--- config.mk ---
export PLATFORM = asap7
export DESIGN_NAME = robo_seguidor_parede
export DESIGN_NICKNAME = d
export VERILOG_FILES = /design/src/rtl/robo_seguidor_parede.sv
export SDC_FILE = /design/constraint.sdc
export NUM_CORES = 1
export LEC_CHECK = 0
export BUFFER_PORTS_ARGS = -buffer_cell BUFx3_ASAP7_75t_R
export CAP_MARGIN = 20
export CELL_PAD_IN_SITES_DETAIL_PLACEMENT = 1
export CELL_PAD_IN_SITES_GLOBAL_PLACEMENT = 2
export CORE_MARGIN = 0.5
export CORE_UTILIZATION = 34
export CORNER = WC
export DETAILED_ROUTE_END_ITERATION = 6
export PLACE_DENSITY = 0.72
export SYNTH_ARGS = -nofsm -noshare
export SYNTH_HDL_FRONTEND = slang
export SYNTH_SLANG_ARGS = --single-unit
export TNS_END_PERCENT = 30
--- constraint.sdc ---
# times in ps, capacitances in fF
create_clock -name clock -period 400 [get_ports clock]
set_input_delay 40 -clock clock [delete_from_list [all_inputs] [get_ports clock]]
set_output_delay 40 -clock clock [all_outputs]
set_load 2 [all_outputs]
--- src/rtl/robo_seguidor_parede.sv ---
// Wall-following motion controller. A clock divider produces update ticks.
// On each enabled tick the front and side bump sensors are debounced, the
// wall side is sampled, and a five-state Moore FSM decides whether to drive
// forward, turn away from an obstacle, or arc back towards the wall. Too many
// consecutive turning ticks trigger a timed recovery manoeuvre.
module robo_seguidor_parede #(
  parameter int DIV_CYCLES = 3,
  parameter int DEB_LEN    = 2,
  parameter int MAX_GIROS  = 4,
  parameter int REC_TICKS  = 2
) (
  input  logic       clock,
  input  logic       reset,
  input  logic       enable,
  input  logic       lado,
  input  logic       head,
  input  logic       wall,
  output logic       avancar,
  output logic       girar,
  output logic       sentido,
  output logic       preso,
  output logic [2:0] estado
);

  // Single-value counters still need one bit of storage.
  localparam int DIV_W = (DIV_CYCLES > 1) ? $clog2(DIV_CYCLES) : 1;
  localparam int DEB_W = (DEB_LEN    > 1) ? $clog2(DEB_LEN)    : 1;
  localparam int GIR_W = (MAX_GIROS  > 1) ? $clog2(MAX_GIROS)  : 1;
  localparam int REC_W = (REC_TICKS  > 1) ? $clog2(REC_TICKS)  : 1;

  localparam logic [DIV_W-1:0] DIV_LAST = DIV_W'(DIV_CYCLES - 1);
  localparam logic [DEB_W-1:0] DEB_LAST = DEB_W'(DEB_LEN - 1);
  localparam logic [GIR_W-1:0] GIR_LAST = GIR_W'(MAX_GIROS - 1);
  localparam logic [REC_W-1:0] REC_LOAD = REC_W'(REC_TICKS - 1);

  typedef enum logic [2:0] {
    PROCURA     = 3'd0,
    SEGUE       = 3'd1,
    GIRA_FORA   = 3'd2,
    GIRA_DENTRO = 3'd3,
    RECUPERA    = 3'd4
  } state_t;

  typedef struct packed {
    logic             filt;
    logic [DEB_W-1:0] cnt;
  } deb_t;

  // One debounce step: a raw value must disagree with the filtered value for
  // DEB_LEN consecutive ticks before the filtered value follows it.
  function automatic deb_t deb_step(input logic raw, input deb_t cur);
    deb_t nxt;
    nxt = cur;
    if (raw == cur.filt) begin
      nxt.cnt = '0;
    end else if (cur.cnt == DEB_LAST) begin
      nxt.filt = raw;
      nxt.cnt  = '0;
    end else begin
      nxt.cnt = cur.cnt + DEB_W'(1);
    end
    return nxt;
  endfunction

  logic [DIV_W-1:0] div_q,   div_d;
  deb_t             head_q,  head_d;
  deb_t             wall_q,  wall_d;
  logic             lado_q,  lado_d;
  state_t           state_q, state_d;
  logic [GIR_W-1:0] giros_q, giros_d;
  logic [REC_W-1:0] rec_q,   rec_d;

  logic   tick;
  logic   tick_en;
  state_t cand;

  // Divider: free-running whenever out of reset, independent of enable.
  always_comb begin
    tick    = (div_q == DIV_LAST);
    tick_en = tick & enable;
    div_d   = tick ? '0 : div_q + DIV_W'(1);
  end

  // Sensor filters and side sample advance only on enabled ticks.
  always_comb begin
    head_d = head_q;
    wall_d = wall_q;
    lado_d = lado_q;
    if (tick_en) begin
      head_d = deb_step(head, head_q);
      wall_d = deb_step(wall, wall_q);
      lado_d = lado;
    end
  end

  // Next-state logic with turn counting and recovery timing; the FSM sees
  // the filtered values as updated on this same tick.
  always_comb begin
    // NOTE: every signal assigned here gets a default first so no path leaves
    // it unassigned, which would otherwise infer a latch.
    state_d = state_q;
    giros_d = giros_q;
    rec_d   = rec_q;
    cand    = PROCURA;
    if (tick_en) begin
      if (state_q == RECUPERA) begin
        giros_d = '0;
        if (rec_q == '0) state_d = PROCURA;
        else             rec_d   = rec_q - REC_W'(1);
      end else begin
        if (head_d.filt)                                        cand = GIRA_FORA;
        else if (wall_d.filt)                                   cand = SEGUE;
        else if (state_q == SEGUE || state_q == GIRA_DENTRO)    cand = GIRA_DENTRO;
        else                                                    cand = PROCURA;

        if (cand == GIRA_FORA || cand == GIRA_DENTRO) begin
          if (giros_q == GIR_LAST) begin
            state_d = RECUPERA;
            giros_d = '0;
            rec_d   = REC_LOAD;
          end else begin
            state_d = cand;
            giros_d = giros_q + GIR_W'(1);
          end
        end else begin
          state_d = cand;
          giros_d = '0;
        end
      end
    end
  end

  // State register: asynchronous active-high reset clears everything.
  always_ff @(posedge clock or posedge reset) begin
    if (reset) begin
      div_q   <= '0;
      head_q  <= '0;
      wall_q  <= '0;
      lado_q  <= 1'b0;
      state_q <= PROCURA;
      giros_q <= '0;
      rec_q   <= '0;
    end else begin
      // NOTE: non-blocking assignments so every flop samples pre-edge values.
      div_q   <= div_d;
      head_q  <= head_d;
      wall_q  <= wall_d;
      lado_q  <= lado_d;
      state_q <= state_d;
      giros_q <= giros_d;
      rec_q   <= rec_d;
    end
  end

  // Moore outputs, forced to zero while in reset or disabled.
  always_comb begin
    avancar = 1'b0;
    girar   = 1'b0;
    sentido = 1'b0;
    preso   = 1'b0;
    estado  = 3'd0;
    if (!reset && enable) begin
      estado = state_q;
      unique case (state_q)
        PROCURA, SEGUE: begin
          avancar = 1'b1;
        end
        GIRA_FORA: begin
          girar   = 1'b1;
          sentido = ~lado_q;
        end
        GIRA_DENTRO: begin
          avancar = 1'b1;
          girar   = 1'b1;
          sentido = lado_q;
        end
        RECUPERA: begin
          girar   = 1'b1;
          sentido = ~lado_q;
          preso   = 1'b1;
        end
        default: ;
      endcase
    end
  end

endmodule

==> results of run 1 <==
[layout make-up]
type / instances / area, µm² / share of cell area
multi-input combinational: 52 / 5.55 / 0.376
inverter: 12 / 0.525 / 0.0355
timing repair buffer: 19 / 1.56 / 0.106
tap: 42 / 1.22 / 0.0828
tie: 13 / 0.569 / 0.0385
clock buffer: 4 / 0.423 / 0.0286
sequential: 13 / 4.93 / 0.333
[path summary, 6_finish.rpt]
check	start	slack, ps	endpoint	cells past startpoint
min in group clock	lado	30	lado_q$_DFFE_PP0P_	3
setup / recovery	state_q[0]$_DFFE_PP0P_	13	sentido	4
hold reg to reg	rec_q$_DFFE_PP0P_	100	rec_q$_DFFE_PP0P_	2
setup reg to reg	div_q[0]$_DFF_PP0_	33	state_q[0]$_DFFE_PP0P_	5
hold / removal	reset	18	state_q[2]$_DFFE_PP0P_	3
max in group asynchronous	reset	275	div_q[1]$_DFF_PP0_	4
[flip-flops by register name, indices dropped and copies added (netlist names)]
name and count:
head_q 2, giros_q 2, lado_q 1, div_q 2, state_q 3, wall_q 2
rec_q 1
[kinds of logic after synthesis]
group                  Yosys count
AO/OA/AOI/OAI                   19
XOR/XNOR                         3
buffers and inverters           18
flip-flops                      13
other                            1
AND/OR/NAND/NOR                 30
[what timing repair did]
item | CTS | global route
gates cloned | 0 | 0
hold endpoints to repair | 5 | 1
resized for setup | 1 | 1
endpoints found under the setup margin | 2 | 2
setup buffers | 1 | 1
hold buffers | 1 | 1
[tightest hold or removal path, stage by stage]
cell	delay [ps]
BUFx2	23
BUFx3	24
INVx1	44
[cells in the mapped netlist (3+ instances only)]
cell type,count,share of area
AND2x2,7,0.053
AND3x1,6,0.046
AO21x1,6,0.046
AO32x1,4,0.041
BUFx3,3,0.023
DFFASRHQNx1,13,0.43
INVx1,12,0.046
NAND2x1,3,0.023
NOR2x1,3,0.023
OA21x2,3,0.027
OR2x2,3,0.023
XNOR2x2,3,0.042
[through the flow]
stage	total power, mW	std cells
CTS	0.143	153
finish	0.144	155
detailed placement	0.118	147
global placement	0.117	147
global route	0.150	155
floorplan	0.110	96
[power groups by stage]
stage               Combinational (mW)  Sequential (mW)  Clock, mW
floorplan                       0.0557           0.0542          0
global placement                0.0610           0.0560          0
detailed placement              0.0613           0.0564          0
CTS                             0.0633           0.0550     0.0247
global route                    0.0690           0.0555     0.0259
finish                          0.0649           0.0549     0.0242
[layer usage]
metal | global-route usage | part of all wire
M2 | 0.135 | 0.38
M3 | 0.139 | 0.52
M4 | 0.0181 | 0.074
M5 | 0.0240 | 0.023
M6 | 0 | 0
M7 | 0 | 0
[placed cells by master (no fill, tap or decap), drive strengths merged]
cell type   n
OR3         2
OAI22       1
DFFASRHQN  13
AOI211      1
OA21        3
NOR2        3
BUF        23
NAND2       4
TIEHI      13
AND5        2
AO32        4
AND3        6
OA211       2
AO21        6
OR2         5
OAI21       2
INV        12
AND2        7
OR4         1
XNOR2       3
==> out/results.ini, run 1 <==
[die]
die_h_um = 6.81
initial_core_util = 0.353
die_w_um = 6.81
io_pins = 13
coreArea_um2 = 32.5
row_count = 21
design.die.area_um2 = 46.3

[power_and_ir_drop]
p_per_area_nw_per_um2 = 9740
combPwrFrac = 0.451
p_sw_uw = 48.6
seq_power_share = 0.381
peakVddDrop_mv = 3.95
swShare = 0.338
power.internal_uw = 95.3
leakage_nw = 149
power.share.clock = 0.168

[timing]
timing.setup.tns_ps = 0
grt_setup_unrepaired = no
tightest_slew_ps = 112
period_minus_slack_ps = 387
slew_headroom = 0.651
slew_viol_final = 0
fmax_mhz = 2580
skew_ps = 4.66
final-setup-viol-count = 0
final_hold_viol_count = 0
fin_ws_ps = 13.1
fin_hold_ws_ps = 18.1
fin_crit_sh = 0.967

[finish]
drive_gt1_frac = 0.398
syn2layout_area_growth_pct = 29.0
nFillCells = 233
fin_nets = 120
fin_area_um2 = 14.8
final_core_util = 0.456
diodes = 0

[critical_path]
worstPathBufferInverterCount = 1
crit_fanout = 8
end_kind = output pin
required_ps = 360
critPathKind = flop to output pin
crit_slowest_cell = DFFASRHQNx1
cpPeakStageDelay_ps = 114
cp.arrival_ps = 347
crit_chain = AND3x4, AO32x1, AND2x2, BUFx3
start_kind = flop
crit_family = flip-flops

[drt]
wirelength_um = 216
m3_length_um = 112
vias_per_cell = 5.28
drt_iter0_drc = 15
wl_per_cell_um = 1.39
vias = 819
firstDrtPassIters = 2
drc = 0
drtAntennaViolNets = 0
dr_wl_m4_um = 16
wl_m2_um = 81

[global_route]
grt_max_degree = 12
grt-ovfl-total = 0
first_global_vias = 762
grt_usage = 0.0648
grt_pass1_wl_um = 347

[yosys]
ys_seq_area_frac = 0.430
synth_area_um2 = 11.5
ys_types = 25
yosys.area_share.simple = 0.251
async_reset_ff_frac = 1.00
synth_flop_cell = DFFASRHQNx1
synth_comb_area_leader = simple AND/OR/NAND/NOR gates
synth_warnings = 1
synth_adder_area_share = 0
ys_seq_elements = 13
synthCells = 84
synth-xor-area-share = 0.0420
avgSynthCellArea_um2 = 0.136
synth_compound_area_frac = 0.182

[clocking]
cts_buffer_depth = 2
clk_pin_slew_worst_paths_ps = 39
cts_root_buffer = BUFx2
tritoncts = done
insertion_delay_ps = 62
htree_levels = 1
cts_sinks = 13
numCtsBuffers = 3

[placed_design]
gp_congestion = 0.472
dpl_cell_area_um2 = 14.0
dp_hpwl_um = 171
preCtsSetupSlack_ps = 33.6
numPortBuffers = 12

[run_status]
status = finished, final reports clean

[job]
maxCapViolCount = 0

[worst_hold_path]
hold_path_class = input pin to async pin

Power figures use the tool's default switching activity.
==> run 2, diff against run 1 <==
--- a/config.mk
+++ b/config.mk
@@ -5,6 +5,7 @@
 export SDC_FILE = /design/constraint.sdc
 export NUM_CORES = 1
 export LEC_CHECK = 0
+export ABC_AREA = 1
 export BUFFER_PORTS_ARGS = -buffer_cell BUFx3_ASAP7_75t_R
 export CAP_MARGIN = 20
 export CELL_PAD_IN_SITES_DETAIL_PLACEMENT = 1
==> out/results.ini, run 2 <==
[timing]
final_hold_viol_count = 0  ; unchanged
fin_ws_ps = -7.18  ; -20.3 ps
fin_hold_ws_ps = 18.4  ; +0.299 ps
skew_ps = 4.15  ; -0.504 ps
grt_setup_unrepaired = yes
fmax_mhz = 2460  ; -5.0%
final-setup-viol-count = 2  ; +2
tightest_slew_ps = 108  ; -4.07 ps
timing.setup.tns_ps = -10.6  ; -10.6 ps
fin_crit_sh = 1.02  ; +0.0507
period_minus_slack_ps = 407  ; +20.3 ps
slew_viol_final = 0  ; unchanged
slew_headroom = 0.663  ; +0.0127

[finish]
largest_register = state_q
nFillCells = 248  ; +6.4%
layout_common_cells = INVx1, DFFASRHQNx1, TIEHIx1, BUFx2, BUFx3
fin_nets = 135  ; +13%
final_common_cell = INVx1
syn2layout_area_growth_pct = 28.3
diodes = 0  ; unchanged
drive_gt1_frac = 0.367  ; -0.0310
largest_register_ffs = 3  ; unchanged

[yosys]
synth_area_um2 = 12.5  ; +8.6%
synth_common_cells = INVx1, DFFASRHQNx1, NOR2x1
synth_flop_cell = DFFASRHQNx1
synth_warnings = 1  ; unchanged
yosys.area.top_type = DFFASRHQNx1
async_reset_ff_frac = 1.00  ; unchanged
ys_seq_area_frac = 0.396  ; -0.0342
synth_adder_area_share = 0  ; unchanged
synth_compound_area_frac = 0.200  ; +0.0183
synth_comb_area_leader = simple AND/OR/NAND/NOR gates
yosysMostFrequentCell = INVx1
synth-xor-area-share = 0.0258  ; -0.0162
ys_types = 22  ; -12%
avgSynthCellArea_um2 = 0.132  ; -2.9%
yosys.area_share.simple = 0.276  ; +0.0257
synthCells = 94  ; +12%
ys_seq_elements = 13  ; unchanged
yosys-top-cells-area = DFFASRHQNx1, NOR2x1, OAI21x1
synth.top_cell.area_share = 0.396  ; -0.0342

[power_and_ir_drop]
p_per_area_nw_per_um2 = 8240  ; -15%
finalPower_uw = 132  ; -8.6%
peakVddDrop_mv = 1.77  ; -55%
leakage_nw = 166  ; +11%

[critical_path]
crit_slowest_cell = DFFASRHQNx1
cp.arrival_ps = 367  ; +20 ps
rrSetupSlack_ps = 19  ; -14 ps
crit_chain = INVx1, BUFx3, AND3x1, OA21x2, OA21x2, BUFx6f
crit_family = flip-flops
critPathMostFrequentCell = OA21x2
r2r_end = state_q[0]$_DFFE_PP0P_
crit_fanout = 4  ; -4
start_kind = flop
r2r-start = div_q[0]$_DFF_PP0_
required_ps = 360  ; about the same
cpPeakStageDelay_ps = 108  ; -5 ps
end_kind = output pin
critPathKind = flop to output pin
worstPathBufferInverterCount = 3  ; +2
reg2reg_depth = 6  ; +1

[run_status]
status = finished with violations
violations = setup timing

[global_route]
grt_pass1_wl_um = 359  ; +3.5%
first_global_vias = 820  ; +7.6%
grt_usage = 0.0601  ; -0.00471
grt_max_degree = 10  ; -2
grt-ovfl-total = 0  ; unchanged

[drt]
drtAntennaViolNets = 0  ; unchanged
drt_iter0_drc = 19  ; +4
wl_per_cell_um = 1.20  ; -14%
firstDrtPassIters = 3  ; +1
vias = 863  ; +5.4%
wirelength_um = 206  ; -4.6%
vias_per_cell = 5.02  ; -5.0%
drc = 0  ; unchanged

[clocking]
cts_buffer_depth = 2  ; unchanged
htree_levels = 1  ; unchanged
tritoncts = done
cts_sinks = 13  ; unchanged
clk_pin_slew_worst_paths_ps = 36  ; -2 ps
cts_root_buffer = BUFx2
insertion_delay_ps = 61  ; about the same
numCtsBuffers = 3  ; unchanged

[job]
maxCapViolCount = 0  ; unchanged

[worst_hold_path]
hold_path_class = input pin to async pin

[die]
initial_core_util = 0.350  ; -0.00340
design.die.area_um2 = 49.7  ; +7.4%
row_count = 22  ; +4.8%
die_w_um = 7.05  ; +3.6%
io_pins = 13  ; unchanged
coreArea_um2 = 35.6  ; +9.7%
die_h_um = 7.05  ; +3.6%

[placed_design]
numPortBuffers = 12  ; unchanged
gp_congestion = 0.485  ; +2.7%
dp_hpwl_um = 171  ; -0.18%

==> run 2: kinds of logic (layout without fill, tap and decap cells) <==
group           count (synthesis)  in the layout
xor+xnor                        2              2
flops                          13             13
other cells                     1             13
buf+inv                        20             42
compound gates                 23             23
simple gates                   35             35
==> run 2: area by class of cell <==
cell class              count  area, µm²  share of cell area
tie cells                  13      0.569              0.0356
flip-flops and latches     13       4.93               0.308
inverters                  18      0.889              0.0557
repair buffers             20       1.76               0.110
well taps                  44       1.28              0.0803
multi-input cells          60       6.25               0.391
clock buffers               4      0.292              0.0182
==> run 2: worst max-delay path by stage <==
stage                                 startpoint                     end  depth (start not counted)
after global placement        div_q[0]$_DFF_PP0_  state_q[0]$_DFFE_PP0P_                          6
after floorplan               div_q[0]$_DFF_PP0_  state_q[2]$_DFFE_PP0P_                          8
final                     state_q[0]$_DFFE_PP0P_                 sentido                          6
after CTS                 state_q[0]$_DFFE_PP0P_                 sentido                          6
after global routing      state_q[0]$_DFFE_PP0P_                 sentido                          6
after detailed placement      div_q[0]$_DFF_PP0_  state_q[0]$_DFFE_PP0P_                          6
==> run 2: stage by stage <==
stage / setup WS (ps) / util / cells / area [µm²]
4_1_cts: -11.9 / 0.447 / 171 / 15.9
3_5_place_dp: 17.3 / 0.429 / 164 / 15.3
2_1_floorplan: 27.2 / - / 106 / 13.0
3_3_place_gp: 20.2 / 0.429 / 164 / 15.3
5_1_grt: -23.5 / 0.449 / 172 / 16.0
6_report: -7.18 / 0.449 / 172 / 16.0
==> run 2: worst register-to-register path, stage delays in order (launching register included) <==
cell and delay (ps):
DFFASRHQNx1 119, NAND2x2 36, NOR2x2 36, BUFx2 58
OA21x2 49, OR2x2 44, OAI21x1 12
==> run 2: per-layer routing <==
layer	global-route usage	share of wire	wire [µm]
M3	0.111	0.49	100
M2	0.134	0.40	83
M5	0.0332	0.044	9
M7	0	0	0
M4	0.0186	0.058	12
M6	0	0	0
==> run 2: where the power goes <==
| part | internal (mW) | total [mW] | switching (mW) | leakage [nW] |
|---|---|---|---|---|
| logic | 0.0287 | 0.0627 | 0.0339 | 131 |
| clock network | 0.00788 | 0.0176 | 0.00969 | 3.77 |
| registers | 0.0415 | 0.0513 | 0.00984 | 30.9 |
| total | 0.0781 | 0.132 | 0.0534 | 166 |
==> run 2: what timing repair did <==
action                                 4_1_cts  5_1_grt
gates resized for setup                      3        0
hold buffers                                 1        1
pin swaps                                    2        2
setup buffers                                2        0
gates cloned                                 0        0
setup endpoints to repair                    2        4
endpoints found under the hold margin        4        1
